This run uses the ASAP7 PDK with modified .lib files. The gates' delay, capacitance and power values were changed, so the results differ from those of the original ASAP7. The other PDK files (.lef, .gds, wire RC) are unchanged.

$ cat config.mk
export PLATFORM = asap7
export DESIGN_NAME = pixel_location_generator_flat
export DESIGN_NICKNAME = d
export VERILOG_FILES = /design/src/rtl/pixel_location_generator_if.sv /design/src/rtl/pixel_location_generator.sv /design/src/flat_wrapper.sv
export SDC_FILE = /design/constraint.sdc
export NUM_CORES = 1
export LEC_CHECK = 0
export BUFFER_PORTS_ARGS = -buffer_cell BUFx4_ASAP7_75t_R
export CAP_MARGIN = 40
export CORE_MARGIN = 1
export CORE_UTILIZATION = 54
export CORNER = TC
export CTS_CLUSTER_SIZE = 16
export DETAILED_ROUTE_END_ITERATION = 8
export PLACE_DENSITY = 0.78
export SYNTH_ARGS = -nofsm -noshare
export SYNTH_HDL_FRONTEND = slang
export SYNTH_SLANG_ARGS = --single-unit
export TC_NLDM_LIB_FILES = /design/modified/asap7sc7p5t_AO_RVT_TT_nldm_211120.lib /design/modified/asap7sc7p5t_INVBUF_RVT_TT_nldm_220122.lib /design/modified/asap7sc7p5t_OA_RVT_TT_nldm_211120.lib /design/modified/asap7sc7p5t_SIMPLE_RVT_TT_nldm_211120.lib /design/modified/asap7sc7p5t_SEQ_RVT_TT_nldm_220123.lib
$ cat constraint.sdc
# times in ps, capacitances in fF
create_clock -name clk -period 580 [get_ports clk]
set_clock_uncertainty 10 [all_clocks]
set_input_delay 87 -clock clk [delete_from_list [all_inputs] [get_ports clk]]
set_output_delay 87 -clock clk [all_outputs]
set_load 2 [all_outputs]
$ cat src/rtl/pixel_location_generator_if.sv
// Pixel-stream control and coordinate bundle for pixel_location_generator.
// master: pixel source side (drives enable/sync). slave: the generator.
interface pixel_location_generator_if;
    logic        en;
    logic        hsync;
    logic        vsync;
    logic [15:0] x;
    logic [15:0] y;
    logic [15:0] frame;
    logic        eol;
    logic        eof;

    modport master (
        output en, hsync, vsync,
        input  x, y, frame, eol, eof
    );

    modport slave (
        input  en, hsync, vsync,
        output x, y, frame, eol, eof
    );
endinterface

$ cat src/rtl/pixel_location_generator.sv
// Raster-scan (x, y, frame) tracker for the streaming image pipeline.
// Macro LOCATION_SYNC_EN enables hsync/vsync realignment; otherwise the markers are ignored.
module pixel_location_generator #(
    parameter int WIDTH  = 640,
    parameter int HEIGHT = 480
) (
    input  logic                        clk,
    input  logic                        reset,
    pixel_location_generator_if.slave   bus
);

    localparam logic [15:0] LAST_X = 16'(WIDTH - 1);
    localparam logic [15:0] LAST_Y = 16'(HEIGHT - 1);

    logic [15:0] r_x;
    logic [15:0] r_y;
    logic [15:0] r_frame;

    logic [15:0] w_x_nxt;
    logic [15:0] w_y_nxt;
    logic [15:0] w_frame_nxt;
    logic        w_x_end;
    logic        w_y_end;

    // Out-of-range coordinates are treated as end of line / end of frame
    assign w_x_end = (r_x >= LAST_X);
    assign w_y_end = (r_y >= LAST_Y);

`ifndef LOCATION_SYNC_EN
    logic w_unused_sync;
    assign w_unused_sync = bus.hsync | bus.vsync;
`endif

    always_comb begin
        w_x_nxt     = r_x;
        w_y_nxt     = r_y;
        w_frame_nxt = r_frame;
        if (bus.en) begin
            if (!w_x_end) begin
                w_x_nxt = r_x + 16'd1;
            end else begin
                w_x_nxt = '0;
                if (!w_y_end) begin
                    w_y_nxt = r_y + 16'd1;
                end else begin
                    w_y_nxt     = '0;
                    w_frame_nxt = r_frame + 16'd1;
                end
            end
`ifdef LOCATION_SYNC_EN
            // Markers override the normal advance; the marked pixel becomes x=0, so next x is 1
            if (bus.vsync) begin
                w_x_nxt = 16'd1;
                w_y_nxt = '0;
                if ((r_x != '0) || (r_y != '0)) begin
                    w_frame_nxt = r_frame + 16'd1;
                end else begin
                    w_frame_nxt = r_frame;
                end
            end else if (bus.hsync) begin
                w_x_nxt = 16'd1;
                if (r_x == '0) begin
                    w_y_nxt     = r_y;
                    w_frame_nxt = r_frame;
                end else if (!w_y_end) begin
                    w_y_nxt     = r_y + 16'd1;
                    w_frame_nxt = r_frame;
                end else begin
                    w_y_nxt     = '0;
                    w_frame_nxt = r_frame + 16'd1;
                end
            end
`endif
        end
    end

    always_ff @(posedge clk or posedge reset) begin
        if (reset) begin
            r_x     <= '0;
            r_y     <= '0;
            r_frame <= '0;
        end else begin
            r_x     <= w_x_nxt;
            r_y     <= w_y_nxt;
            r_frame <= w_frame_nxt;
        end
    end

    assign bus.x     = r_x;
    assign bus.y     = r_y;
    assign bus.frame = r_frame;
    assign bus.eol   = (r_x == LAST_X);
    assign bus.eof   = (r_x == LAST_X) && (r_y == LAST_Y);

endmodule

$ cat src/flat_wrapper.sv
// flat-port wrapper written by rule: the top's interface ports become plain ports
module pixel_location_generator_flat 
#(
    parameter int WIDTH  = 640,
    parameter int HEIGHT = 480
)
  (clk, reset, bus_en, bus_hsync, bus_vsync, bus_x, bus_y, bus_frame, bus_eol, bus_eof);
  pixel_location_generator_if bus_i ();
  input  logic clk;
  input  logic reset;
  input wire logic [$bits(bus_i.en)-1:0] bus_en;
  input wire logic [$bits(bus_i.hsync)-1:0] bus_hsync;
  input wire logic [$bits(bus_i.vsync)-1:0] bus_vsync;
  output wire logic [$bits(bus_i.x)-1:0] bus_x;
  output wire logic [$bits(bus_i.y)-1:0] bus_y;
  output wire logic [$bits(bus_i.frame)-1:0] bus_frame;
  output wire logic [$bits(bus_i.eol)-1:0] bus_eol;
  output wire logic [$bits(bus_i.eof)-1:0] bus_eof;
  assign bus_i.en = bus_en;
  assign bus_i.hsync = bus_hsync;
  assign bus_i.vsync = bus_vsync;
  assign bus_x = bus_i.x;
  assign bus_y = bus_i.y;
  assign bus_frame = bus_i.frame;
  assign bus_eol = bus_i.eol;
  assign bus_eof = bus_i.eof;
  pixel_location_generator #(.WIDTH(WIDTH), .HEIGHT(HEIGHT)) u_core (.clk(clk), .reset(reset), .bus(bus_i));
endmodule
$ cat asap7_excerpts/config.mk
# From asap7/config.mk (excerpt)
# A value set with ?= is a default, which the design's own settings replace.
export DONT_USE_CELLS          = *x1p*_ASAP7* *xp*_ASAP7*
export DONT_USE_CELLS          += SDF* ICG*
export MIN_ROUTING_LAYER       ?= M2
export MIN_CLK_ROUTING_LAYER   ?= M4
export MAX_ROUTING_LAYER       ?= M7
$ cat asap7_excerpts/tech.lef
# From asap7/lef/asap7_tech_1x_201209.lef (excerpt)
LAYER M2
  TYPE ROUTING ;
  DIRECTION HORIZONTAL ;
  WIDTH 0.018 ;
  PITCH 0.045 0.036 ;
END M2
LAYER M3
  TYPE ROUTING ;
  DIRECTION VERTICAL ;
  PITCH 0.036 ;
  WIDTH 0.018 ;
END M3
LAYER M4
  TYPE ROUTING ;
  DIRECTION HORIZONTAL ;
  PITCH 0.048 ;
  WIDTH 0.024 ;
END M4
LAYER M5
  TYPE ROUTING ;
  DIRECTION VERTICAL ;
  PITCH 0.048 ;
  WIDTH 0.024 ;
END M5
LAYER M6
  TYPE ROUTING ;
  DIRECTION HORIZONTAL ;
  PITCH 0.064 ;
  WIDTH 0.032 ;
END M6
LAYER M7
  TYPE ROUTING ;
  DIRECTION VERTICAL ;
  PITCH 0.064 ;
  WIDTH 0.032 ;
  TYPE ROUTING ;
  DIRECTION VERTICAL ;
END M7
# From asap7/lef/asap7sc7p5t_28_R_1x_220121a.lef (excerpt)
SITE asap7sc7p5t
  CLASS CORE ;
  SIZE 0.054 BY 0.270 ;
END asap7sc7p5t
$ cat asap7_excerpts/setRC.tcl
# From asap7/setRC.tcl (excerpt)
# Resistance in kohm and capacitance in fF, per um of wire. Final timing uses extracted values instead.
set_layer_rc -layer M2 -resistance 4.62311E-02 -capacitance 1.84542E-01
set_layer_rc -layer M3 -resistance 3.63251E-02 -capacitance 1.53955E-01
set_layer_rc -layer M4 -resistance 2.03083E-02 -capacitance 1.89434E-01
set_layer_rc -layer M5 -resistance 1.93005E-02 -capacitance 1.71593E-01
set_layer_rc -layer M6 -resistance 1.18619E-02 -capacitance 1.76146E-01
set_layer_rc -layer M7 -resistance 1.25311E-02 -capacitance 1.47030E-01
set_wire_rc -signal -resistance 3.23151E-02 -capacitance 1.73323E-01
set_wire_rc -clock -resistance 5.13971E-02 -capacitance 1.44549E-01
$ cat asap7_excerpts/modified/cells.lib
/* modified .lib (not the original values) */
/* An excerpt, not the whole library; the values are the modified ones that the flow read. It holds,
   for a selection of cell families, the type with the most instances after synthesis. It also
   covers part of the worst setup path after synthesis. Delay tables are given for some arcs of that
   path, cut to the rows and columns near its slews and loads. Of an arc's conditions, only those
   that set its delay on the path are kept. Further tables are examples, with their first few index
   points only. All files have the units and conditions of the first. Other cells, attributes and
   tables are omitted. */
/* /design/modified/asap7sc7p5t_AO_RVT_TT_nldm_211120.lib (modified) */
library (asap7sc7p5t_AO_RVT_TT_nldm_211120) {
  delay_model : table_lookup;
  capacitive_load_unit (1,ff);
  leakage_power_unit : "1pW";
  time_unit : "1ps";
  voltage_unit : "1V";
  input_threshold_pct_fall : 50;
  input_threshold_pct_rise : 50;
  nom_voltage : 0.7;
  output_threshold_pct_fall : 50;
  output_threshold_pct_rise : 50;
  slew_lower_threshold_pct_fall : 10;
  slew_lower_threshold_pct_rise : 10;
  slew_upper_threshold_pct_fall : 90;
  slew_upper_threshold_pct_rise : 90;
  lu_table_template (delay_template_7x7_x1) {
    variable_1 : input_net_transition;
    variable_2 : total_output_net_capacitance;
  }
  cell (AO21x1_ASAP7_75t_R) {
    area : 0.08748;
    leakage_power () {
      value : 208.693;
    }
    pin (Y) {
      direction : output;
      function : "(A1 * A2) + (B)";
      max_capacitance : 46.08;
    }
    pin (A1) {
      direction : input;
      capacitance : 0.511543;
      rise_capacitance : 0.511543;
      fall_capacitance : 0.503681;
    }
    pin (A2) {
      direction : input;
      capacitance : 0.524418;
      rise_capacitance : 0.524418;
      fall_capacitance : 0.524041;
    }
    pin (B) {
      direction : input;
      capacitance : 0.525078;
      rise_capacitance : 0.519349;
      fall_capacitance : 0.525078;
    }
  }
  cell (AO21x2_ASAP7_75t_R) {
    area : 0.10206;
    pin (Y) {
      direction : output;
      function : "(A1 * A2) + (B)";
      max_capacitance : 92.16;
      timing () {
        related_pin : "A2";
        timing_sense : positive_unate;
        timing_type : combinational;
        cell_fall (delay_template_7x7_x1) {
          index_1 ("10, 20");
          index_2 ("1.44, 2.88, 5.76");
          values ( \
            "41.9266, 47.7587, 57.4204", \
            "47.0444, 52.8557, 62.4617" \
          );
        }
      }
    }
    pin (A1) {
      direction : input;
      capacitance : 0.511832;
      rise_capacitance : 0.511832;
      fall_capacitance : 0.504865;
    }
    pin (A2) {
      direction : input;
      capacitance : 0.526056;
      rise_capacitance : 0.526056;
      fall_capacitance : 0.525686;
    }
    pin (B) {
      direction : input;
      capacitance : 0.52665;
      rise_capacitance : 0.51999;
      fall_capacitance : 0.52665;
    }
  }
}
/* /design/modified/asap7sc7p5t_INVBUF_RVT_TT_nldm_220122.lib (modified) */
library (asap7sc7p5t_INVBUF_RVT_TT_nldm_211120) {
  lu_table_template (delay_template_7x7_x1) {
    variable_1 : input_net_transition;
    variable_2 : total_output_net_capacitance;
  }
  cell (BUFx2_ASAP7_75t_R) {
    area : 0.0729;
    leakage_power () {
      value : 286.495;
    }
    pin (Y) {
      direction : output;
      function : "A";
      max_capacitance : 92.16;
    }
    pin (A) {
      direction : input;
      capacitance : 0.443452;
      rise_capacitance : 0.443452;
      fall_capacitance : 0.443411;
    }
  }
  cell (BUFx6f_ASAP7_75t_R) {
    area : 0.1458;
    pin (Y) {
      direction : output;
      function : "A";
      max_capacitance : 184.32;
      timing () {
        related_pin : "A";
        timing_sense : positive_unate;
        timing_type : combinational;
        cell_fall (delay_template_7x7_x1) {
          index_1 ("20, 40");
          index_2 ("2.88, 5.76");
          values ( \
            "28.9141, 31.9313", \
            "37.0922, 40.2591" \
          );
        }
      }
    }
    pin (A) {
      direction : input;
      capacitance : 0.998382;
      rise_capacitance : 0.997403;
      fall_capacitance : 0.998382;
    }
  }
  cell (INVx1_ASAP7_75t_R) {
    area : 0.04374;
    leakage_power () {
      value : 102.318;
    }
    pin (Y) {
      direction : output;
      function : "!A";
      max_capacitance : 46.08;
      timing () {
        related_pin : "A";
        timing_sense : negative_unate;
        timing_type : combinational;
        cell_rise (delay_template_7x7_x1) {
          index_1 ("5, 10, 20");
          index_2 ("0.72, 1.44");
          values ( \
            "8.35765, 11.9079", \
            "10.5262, 14.0552", \
            "14.0278, 18.475" \
          );
        }
      }
    }
    pin (A) {
      direction : input;
      capacitance : 0.626127;
      rise_capacitance : 0.626127;
      fall_capacitance : 0.625843;
    }
  }
}
/* /design/modified/asap7sc7p5t_OA_RVT_TT_nldm_211120.lib (modified) */
library (asap7sc7p5t_OA_RVT_TT_nldm_211120) {
  lu_table_template (delay_template_7x7_x1) {
    variable_1 : input_net_transition;
    variable_2 : total_output_net_capacitance;
  }
  cell (OAI21x1_ASAP7_75t_R) {
    area : 0.11664;
    leakage_power () {
      value : 208.727;
    }
    pin (Y) {
      direction : output;
      function : "(!A1 * !A2) + (!B)";
      max_capacitance : 46.08;
      timing () {
        related_pin : "A1";
        timing_sense : negative_unate;
        timing_type : combinational;
        cell_rise (delay_template_7x7_x1) {
          index_1 ("5, 10, 20");
          index_2 ("0.72, 1.44");
          values ( \
            "11.0548, 14.1041", \
            "12.678, 15.7579", \
            "16.0449, 19.2846" \
          );
        }
      }
    }
    pin (A1) {
      direction : input;
      capacitance : 0.800928;
      rise_capacitance : 0.800928;
      fall_capacitance : 0.789876;
    }
    pin (A2) {
      direction : input;
      capacitance : 0.685798;
      rise_capacitance : 0.685798;
      fall_capacitance : 0.685744;
    }
    pin (B) {
      direction : input;
      capacitance : 0.900497;
      rise_capacitance : 0.898956;
      fall_capacitance : 0.900497;
    }
  }
}
/* /design/modified/asap7sc7p5t_SIMPLE_RVT_TT_nldm_211120.lib (modified) */
library (asap7sc7p5t_SIMPLE_RVT_TT_nldm_211120) {
  lu_table_template (delay_template_7x7_x1) {
    variable_1 : input_net_transition;
    variable_2 : total_output_net_capacitance;
  }
  power_lut_template (power_template_7x7_x1) {
    variable_1 : input_transition_time;
    variable_2 : total_output_net_capacitance;
  }
  cell (AND2x2_ASAP7_75t_R) {
    area : 0.08748;
    leakage_power () {
      value : 247.147;
    }
    pin (Y) {
      direction : output;
      function : "(A * B)";
      max_capacitance : 92.16;
      timing () {
        related_pin : "A";
        timing_sense : positive_unate;
        timing_type : combinational;
        cell_rise (delay_template_7x7_x1) {
          index_1 ("5, 10");
          index_2 ("1.44, 2.88");
          values ( \
            "35.3189, 41.8316", \
            "37.5205, 44.0136" \
          );
        }
      }
    }
    pin (A) {
      direction : input;
      capacitance : 0.41566;
      rise_capacitance : 0.41566;
      fall_capacitance : 0.404289;
    }
    pin (B) {
      direction : input;
      capacitance : 0.452637;
      rise_capacitance : 0.452381;
      fall_capacitance : 0.452637;
    }
  }
  cell (NAND2x1_ASAP7_75t_R) {
    area : 0.08748;
    leakage_power () {
      value : 119.519;
    }
    pin (Y) {
      direction : output;
      function : "(!A) + (!B)";
      max_capacitance : 46.08;
      timing () {
        related_pin : "A";
        timing_sense : negative_unate;
        timing_type : combinational;
        cell_rise (delay_template_7x7_x1) {
          index_1 ("5, 10, 20");
          index_2 ("0.72, 1.44, 2.88");
          values ( \
            "19.8203, 25.4819, 36.5245", \
            "23.0967, 28.9441, 39.9499", \
            "30.0838, 35.8211, 46.9633" \
          );
        }
      }
    }
    pin (A) {
      direction : input;
      capacitance : 0.831754;
      rise_capacitance : 0.831754;
      fall_capacitance : 0.801336;
    }
    pin (B) {
      direction : input;
      capacitance : 0.831878;
      rise_capacitance : 0.830628;
      fall_capacitance : 0.831878;
    }
  }
  cell (NOR2x1_ASAP7_75t_R) {
    area : 0.08748;
    leakage_power () {
      value : 119.812;
    }
    pin (Y) {
      direction : output;
      function : "(!A * !B)";
      max_capacitance : 46.08;
      timing () {
        related_pin : "A";
        timing_sense : negative_unate;
        timing_type : combinational;
        cell_rise (delay_template_7x7_x1) {
          index_1 ("5, 10");
          index_2 ("0.72, 1.44, 2.88");
          values ( \
            "10.4457, 13.6034, 19.8241", \
            "12.138, 15.3206, 21.5736" \
          );
        }
      }
    }
    pin (A) {
      direction : input;
      capacitance : 0.951292;
      rise_capacitance : 0.915556;
      fall_capacitance : 0.951292;
    }
    pin (B) {
      direction : input;
      capacitance : 0.966321;
      rise_capacitance : 0.966321;
      fall_capacitance : 0.963974;
    }
  }
  cell (OR4x1_ASAP7_75t_R) {
    area : 0.10206;
    pin (Y) {
      direction : output;
      function : "(A) + (B) + (C) + (D)";
      max_capacitance : 46.08;
      timing () {
        related_pin : "C";
        timing_sense : positive_unate;
        timing_type : combinational;
        cell_fall (delay_template_7x7_x1) {
          index_1 ("5, 10, 20, 40");
          index_2 ("0.72, 1.44");
          values ( \
            "63.3127, 70.4651", \
            "65.1589, 72.3233", \
            "68.7169, 75.9081", \
            "75.5075, 82.6756" \
          );
        }
      }
    }
    pin (A) {
      direction : input;
      capacitance : 0.482902;
      rise_capacitance : 0.482902;
      fall_capacitance : 0.479923;
    }
    pin (B) {
      direction : input;
      capacitance : 0.447003;
      rise_capacitance : 0.43827;
      fall_capacitance : 0.447003;
    }
    pin (C) {
      direction : input;
      capacitance : 0.443699;
      rise_capacitance : 0.434993;
      fall_capacitance : 0.443699;
    }
    pin (D) {
      direction : input;
      capacitance : 0.459458;
      rise_capacitance : 0.449382;
      fall_capacitance : 0.459458;
    }
  }
  cell (OR5x1_ASAP7_75t_R) {
    area : 0.11664;
    leakage_power () {
      value : 185.141;
    }
    pin (Y) {
      direction : output;
      function : "(A) + (B) + (C) + (D) + (E)";
      max_capacitance : 46.08;
      timing () {
        related_pin : "E";
        timing_sense : positive_unate;
        timing_type : combinational;
        cell_fall (delay_template_7x7_x1) {
          index_1 ("40, 80");
          index_2 ("0.72, 1.44");
          values ( \
            "90.8959, 98.886", \
            "99.427, 107.565" \
          );
        }
      }
      internal_power () {
        related_pin : "E";
        rise_power (power_template_7x7_x1) {
          index_1 ("5, 10");
          index_2 ("0.72, 1.44, 2.88");
          values ( \
            "0.0568475, 0.0590976, 0.06153", \
            "0.055778, 0.057937, 0.0603804" \
          );
        }
      }
    }
    pin (A) {
      direction : input;
      capacitance : 0.418495;
      rise_capacitance : 0.418495;
      fall_capacitance : 0.417391;
    }
    pin (B) {
      direction : input;
      capacitance : 0.38043;
      rise_capacitance : 0.371106;
      fall_capacitance : 0.38043;
    }
    pin (C) {
      direction : input;
      capacitance : 0.379085;
      rise_capacitance : 0.369494;
      fall_capacitance : 0.379085;
    }
    pin (D) {
      direction : input;
      capacitance : 0.379595;
      rise_capacitance : 0.370203;
      fall_capacitance : 0.379595;
    }
    pin (E) {
      direction : input;
      capacitance : 0.409815;
      rise_capacitance : 0.399742;
      fall_capacitance : 0.409815;
    }
  }
  cell (TIEHIx1_ASAP7_75t_R) {
    area : 0.04374;
    leakage_power () {
      value : 1.55199;
    }
    pin (H) {
      direction : output;
      function : "1";
    }
  }
  cell (XNOR2x2_ASAP7_75t_R) {
    area : 0.16038;
    leakage_power () {
      value : 326.421;
    }
    pin (Y) {
      direction : output;
      function : "(A * B) + (!A * !B)";
      max_capacitance : 92.16;
      timing () {
        related_pin : "B";
        timing_sense : negative_unate;
        timing_type : combinational;
        when : "!A";
        cell_rise (delay_template_7x7_x1) {
          index_1 ("20, 40");
          index_2 ("1.44, 2.88");
          values ( \
            "54.3189, 59.8055", \
            "62.5305, 68.0122" \
          );
        }
      }
      internal_power () {
        related_pin : "B";
        when : "!A";
        rise_power (power_template_7x7_x1) {
          index_1 ("5, 10");
          index_2 ("1.44, 2.88, 5.76");
          values ( \
            "0.293815, 0.298517, 0.303139", \
            "0.291439, 0.295947, 0.300399" \
          );
        }
      }
    }
    pin (A) {
      direction : input;
      capacitance : 0.87539;
      rise_capacitance : 0.871554;
      fall_capacitance : 0.87539;
    }
    pin (B) {
      direction : input;
      capacitance : 0.846313;
      rise_capacitance : 0.846313;
      fall_capacitance : 0.752193;
    }
  }
}
/* /design/modified/asap7sc7p5t_SEQ_RVT_TT_nldm_220123.lib (modified) */
library (asap7sc7p5t_SEQ_RVT_TT_nldm_220123) {
  lu_table_template (delay_template_7x7) {
    variable_1 : input_net_transition;
    variable_2 : total_output_net_capacitance;
  }
  power_lut_template (passive_power_template_7x1) {
    variable_1 : input_transition_time;
  }
  cell (DFFASRHQNx1_ASAP7_75t_R) {
    area : 0.37908;
    leakage_power () {
      value : 363.579;
    }
    pin (QN) {
      direction : output;
      function : "IQN";
      max_capacitance : 46.08;
      timing () {
        related_pin : "CLK";
        timing_sense : non_unate;
        timing_type : rising_edge;
        cell_fall (delay_template_7x7) {
          index_1 ("5, 10");
          index_2 ("1.44, 2.88, 5.76");
          values ( \
            "72.0849, 83.348, 100", \
            "74.2238, 85.4923, 102.144" \
          );
        }
      }
    }
    pin (CLK) {
      direction : input;
      capacitance : 0.416609;
      rise_capacitance : 0.416609;
      fall_capacitance : 0.414986;
      internal_power () {
        when : "(!D * !RESETN * !SETN * !QN)";
        rise_power (passive_power_template_7x1) {
          index_1 ("5, 10");
          values ( \
            "0.162879, 0.161106" \
          );
        }
      }
    }
    pin (D) {
      direction : input;
      capacitance : 0.505511;
      rise_capacitance : 0.505511;
      fall_capacitance : 0.50288;
    }
    pin (RESETN) {
      direction : input;
      capacitance : 0.665811;
      rise_capacitance : 0.665811;
      fall_capacitance : 0.663592;
    }
    pin (SETN) {
      direction : input;
      capacitance : 0.971505;
      rise_capacitance : 0.969516;
      fall_capacitance : 0.971505;
    }
    ff (IQN,IQNN) {
      clear : "!SETN";
      clocked_on : "CLK";
      next_state : "!D";
      preset : "!RESETN";
    }
  }
}
Results with the modified .lib:
* Word-level counts from Yosys, hierarchy flattened
Index checks and enable logic that the tools add are counted.
** Word-level totals
- Bits of input ports :: 5
- Bits in registers :: 48
- Logic and storage cells :: 15
- Output and inout port bits :: 50
** Operators by class
- Muxes and demuxes :: 2
- Equality and inequality tests :: 2
- Magnitude comparators :: 2
- $add $sub $neg :: 3
- Reductions and logical operators :: 3
** Operator list (number)
- 16-bit by 1-bit adder with 16-bit output (second input constant) :: 3
- 16-bit 2-to-1 mux :: 2
- 16-bit by 10-bit equality test with 1-bit output (second input constant) :: 1
- 16-bit by 9-bit equality test with 1-bit output (second input constant) :: 1
- 16-bit by 10-bit greater-or-equal comparator with 1-bit output (second input constant) :: 1
- 16-bit by 9-bit greater-or-equal comparator with 1-bit output (second input constant) :: 1
- 3-bit AND reduction :: 1
- 2-bit AND reduction :: 1
- 1-bit logical AND :: 1

* Logic depth before layout (Yosys ltp)
- Word-level depth :: 2
- Depth in mapped cells :: 7
- Mapped depth without buffers :: 4

* Worst setup path after synthesis
OpenSTA, ideal clock, no wires.
- Path kind :: register to register
- Start point :: register u_core.r_y[4] (netlist: u_core.bus.y[4])
- End point :: register u_core.r_frame[5] (netlist: u_core.bus.frame[5])
- Library setup time :: 29.8 ps
- Data required time :: 540.2 ps
- Slack :: 126.7 ps
- Buffers on the path :: 2
- Data arrival time :: 413.5 ps
- Clock period less this slack :: 453.3 ps
- Cell stages (with the launch flop) :: 7
- Cell sequence :: DFFASRHQNx1 > OR5x1 > BUFx6f > AO21x2 > BUFx6f > OR4x1 > XNOR2x2
** Between the ends
- Longest elaborated chain between the ends :: 2
** RTL lines
- from (decl) :: RTL line pixel_location_generator.sv:16 : logic [15:0] r_y;
- from (signal assigned) :: RTL line pixel_location_generator.sv:84 : r_y <= w_y_nxt;
- 16-bit by 9-bit greater-or-equal comparator with 1-bit output :: RTL line pixel_location_generator.sv:27 : assign w_y_end = (r_y >= LAST_Y);
- 3-bit AND reduction (no source line)
- to (signal assigned) :: RTL line pixel_location_generator.sv:85 : r_frame <= w_frame_nxt;
- to (decl) :: RTL line pixel_location_generator.sv:17 : logic [15:0] r_frame;
No other way between the ends.
A chain may end at the register's enable or synchronous reset.

* Final worst setup path
- Start point :: register u_core.r_y[1] (netlist: u_core.bus.y[1])
- End point :: output port bus_eof
** Between the ends
- Longest elaborated chain between the ends :: 2
** RTL lines
- 16-bit by 9-bit equality test with 1-bit output :: RTL line pixel_location_generator.sv:93 : assign bus.eof = (r_x == LAST_X) && (r_y == LAST_Y);
- 1-bit logical AND :: RTL line pixel_location_generator.sv:93
- to (decl) :: RTL line flat_wrapper.sv:18 : output wire logic [$bits(bus_i.eof)-1:0] bus_eof;
No other way between the ends.

* Use of the excerpt's cells after synthesis
** Cells by type
- INVx1 :: number 37, total area 1.618 sq um
- DFFASRHQNx1 :: number 35, total area 13.268 sq um
- BUFx2 :: number 20, total area 1.458 sq um
- XNOR2x2 :: number 19, total area 3.047 sq um
- OR5x1 :: number 15, total area 1.750 sq um
- OR4x1 :: number 12, total area 1.225 sq um
- AND2x2 :: number 12, total area 1.050 sq um
- NOR2x1 :: number 6, total area 0.525 sq um
- OAI21x1 :: number 5, total area 0.583 sq um
- AO21x1 :: number 4, total area 0.350 sq um
- BUFx6f :: number 3, total area 0.437 sq um
- NAND2x1 :: number 2, total area 0.175 sq um
- AO21x2 :: number 1, total area 0.102 sq um
- TIEHIx1 :: number 1, total area 0.044 sq um
- other types (17) :: number 44, total area 4.782 sq um
- all cells :: number 216, total area 30.414 sq um

* Slew, load and delay along the worst setup path after synthesis
OpenSTA, ideal clock, no wires.
** Start of the path
- Path kind :: register to register
- Launch clock arrival :: 0.0 ps
** Arc by arc
- DFFASRHQNx1 :: timing arc CLK->QN, transitions rise->fall, input transition 0.0 ps, fanout 4, load 2.96 fF, cell delay 81.6 ps
- OR5x1 :: timing arc E->Y, transitions fall->fall, input transition 47.9 ps, fanout 1, load 1.00 fF, cell delay 95.7 ps
- BUFx6f :: timing arc A->Y, transitions fall->fall, input transition 33.0 ps, fanout 8, load 5.06 fF, cell delay 36.6 ps
- AO21x2 :: timing arc A2->Y, transitions fall->fall, input transition 15.3 ps, fanout 4, load 2.17 fF, cell delay 47.6 ps
- BUFx6f :: timing arc A->Y, transitions fall->fall, input transition 23.2 ps, fanout 10, load 4.66 fF, cell delay 32.1 ps
- OR4x1 :: timing arc C->Y, transitions fall->fall, input transition 14.0 ps, fanout 1, load 0.75 fF, cell delay 66.9 ps
- XNOR2x2 :: timing arc B->Y, transitions fall->rise, input transition 25.6 ps, fanout 1, load 0.51 fF, cell delay 53.0 ps
** End of the path
- Data arrival time :: 413.5 ps
- Data required time :: 540.3 ps
- Slack :: 126.7 ps

Results with the modified .lib:
==> flow_metrics.env <==
export IMPL_final_area_um2=36.70
export IMPL_rows=27
export IMPL_drt_initial_drc_count=21
export IMPL_grt_start_max_net_pins=36
export IMPL_io_buffers=39
export IMPL_cts_hold_buf=0
export IMPL_synth_cell_types=31
export IMPL_clock_latency_ps=69
export IMPL_tightestPinTransition_ps=252.6
export IMPL_ant_nets=0
export IMPL_synth_fa_ha_area_share_pct=0
export IMPL_cts_tree="done"
export IMPL_post_route_min_period_ps=536.8
export IMPL_p_leak_nw=51.11
export IMPL_clockBufferDepth=2
export IMPL_crit_buf_inv=2
export IMPL_slew_headroom_pct=21.07
export IMPL_cp_start_kind="flip-flop"
export IMPL_rsz0062_at_grt="false"
export IMPL_post_dp_hpwl_um=404
export IMPL_yosys_area_share_simple_pct=22.91
export IMPL_dieArea_um2=90.33
export IMPL_numCtsBuffers=5
export IMPL_place_ws_ps=93.21
export IMPL_dieHeight_um=9.504
export IMPL_p_per_area_mw_per_mm2=4790
export IMPL_vias=2189
export IMPL_place_gp_congestion=0.5423
export IMPL_hold_class="input port to asynchronous set/reset pin"
export IMPL_end_kind="output pin"
export IMPL_synth_top_area_share_pct=43.62
export IMPL_hold_viol=0
export IMPL_finalSetupTns_ps=0
export IMPL_arrival_ps=440
export IMPL_netlist_instances=216
export IMPL_period_share_pct=92.55
export IMPL_io_pins=55
export IMPL_setup_viol=0
export IMPL_htreeDepth=2
export IMPL_maxCapViolCount=0
export IMPL_synth_comb_area_leader="simple AND/OR/NAND/NOR gates"
export IMPL_fin_util_pct=67.55
export IMPL_core_um2=54.33
export IMPL_mostFrequentLayoutCell="BUFx4"
export IMPL_drive_gt1_share_pct=33.22
export IMPL_maxSlewViolCount=0
export IMPL_ys_ff_latch=35
export IMPL_crit_required_ps=483
export IMPL_holdWs_ps=59.37
export IMPL_netlist_top_cells_area="DFFASRHQNx1 44%, XNOR2x2 10%, OR5x1 5.8%"
export IMPL_synth_compound_area_share_pct=9.396
export IMPL_post_drt_via_cell_ratio=6.438
export IMPL_finalNetCount=290
export IMPL_synthesis_area_um2=30.41
export IMPL_yosysWarnings=1
export IMPL_ir_worst_vdd_mv=1.599
export IMPL_crit_slowest_cell="OR5x1"
export IMPL_worstSetupPathType="flip-flop to output pin"
export IMPL_mostFrequentLayoutCells="39 x BUFx4, 37 x INVx1, 35 x DFFASRHQNx1, 35 x TIEHIx1, 19 x XNOR2x2"
export IMPL_wirelength_um=548
export IMPL_insertedDiodeCount=0
export IMPL_critPathMaxStageDelay_ps=114
export IMPL_synthXorXnorAreaFrac_pct=11.17
export IMPL_drc=0
export IMPL_grt_pass1_wl_um=895
export IMPL_final_cell_count_no_fill=340
export IMPL_cp_cell_sequence="OR5x1, BUFx3, NOR2x1, AND3x1, BUFx4"
export IMPL_setup_slack_ps=43.24
export IMPL_cts_resized_gates=0
export IMPL_wire_per_inst_um=1.612
export IMPL_cts_root_buf="BUFx2"
export IMPL_grt_use_total_pct=7.722
export IMPL_place_area_um2=36.03
export IMPL_cts_sinks=35
export IMPL_status="completed"
export IMPL_die_w_um=9.504
export IMPL_grt_overflow=0
export IMPL_grt_pass1_vias=1999
export IMPL_first_pass_iters=2
export IMPL_start_util_pct=55.99
export IMPL_postCtsSetupBuffers=0
export IMPL_finalPower_mw=0.1758
export IMPL_avgSynthCellArea_um2=0.1408
export IMPL_yosysSeqAreaShare_pct=43.62
export IMPL_synth_area_leader_cell="DFFASRHQNx1"
export IMPL_timing_fmax_ghz=1.863
export IMPL_dp_cells=332
export IMPL_cp_max_fo=7
export IMPL_path_clk_slew_ps=41
export IMPL_critPathTopFamily="simple AND/OR/NAND/NOR gates"
export IMPL_syn_to_final_growth_pct=20.66
-- path summary, 6_finish.rpt --
kind | startpoint | end | slack (ps) | cells after the start
min in group clk | u_core.bus.y[3]$_DFFE_PP0P_ | u_core.bus.y[3]$_DFFE_PP0P_ | 64 | 1
max reg2reg | u_core.bus.y[1]$_DFFE_PP0P_ | u_core.bus.frame[8]$_DFFE_PP0P_ | 83 | 4
max | u_core.bus.y[1]$_DFFE_PP0P_ | bus_eof | 43 | 5
max in group asynchronous | reset | u_core.bus.frame[5]$_DFFE_PP0P_ | 465 | 3
min | reset | u_core.bus.x[4]$_DFFE_PP0P_ | 59 | 3
min reg2reg | u_core.bus.y[3]$_DFFE_PP0P_ | u_core.bus.y[3]$_DFFE_PP0P_ | 64 | 1
-- routing by layer --
| layer | GRT usage, % | up-vias | part of all wire (%) | routed length [um] |
|---|---|---|---|---|
| M1 | - | 793 | - | - |
| M2 | 16.70 | 1201 | 36 | 198 |
| M3 | 15.29 | 164 | 47 | 260 |
| M4 | 3.353 | 31 | 12 | 68 |
| M5 | 2.591 | 0 | 3.8 | 21 |
| M6 | 0 | 0 | 0 | 0 |
| M7 | 0 | - | 0 | 0 |
-- sequential cells by signal (all words and copies together), names as in the netlist --
register / cells
u_core.bus.frame: 16
u_core.bus.y: 9
u_core.bus.x: 10
-- power breakdown --
group	internal (mW)	total, mW	switching [mW]
combinational	0.0410	0.0830	0.0420
sequential	0.0426	0.0559	0.0133
clock	0.0156	0.0369	0.0213
-- cell type report --
cell class,count,area (um2)
tie,48,2.100
multi-input combinational,116,13.22
tap,54,1.575
timing repair buffer,42,4.243
fill,300,17.63
sequential,35,13.27
inverter,37,1.618
clock buffer,8,0.6707
-- cell families after synthesis --
kind of cell           count (synthesis)
flip-flops                            35
buffers and inverters                 63
AND/OR/NAND/NOR                       72
XOR/XNOR                              21
other                                  2
AO/OA/AOI/OAI                         23
-- synth_stat cells, drive strengths merged --
cell,count
INV,37
DFFASRHQN,35
BUF,26
XNOR2,21
OR5,15
AND2,12
OR4,12
OR3,9
AND3,7
NOR2,6
OR2,6
AO21,5
OAI21,5
OA21,4
AND4,2
AOI211,2
AOI21,2
NAND2,2
AND5,1
AO31,1
AO32,1
AOI22,1
OA211,1
OA31,1
TIEHI,1
TIELO,1
-- worst min-delay path, stage by stage --
cell   delay, ps
BUFx4         29
INVx1         10
BUFx3         66
(Power assumes the default switching activity.)
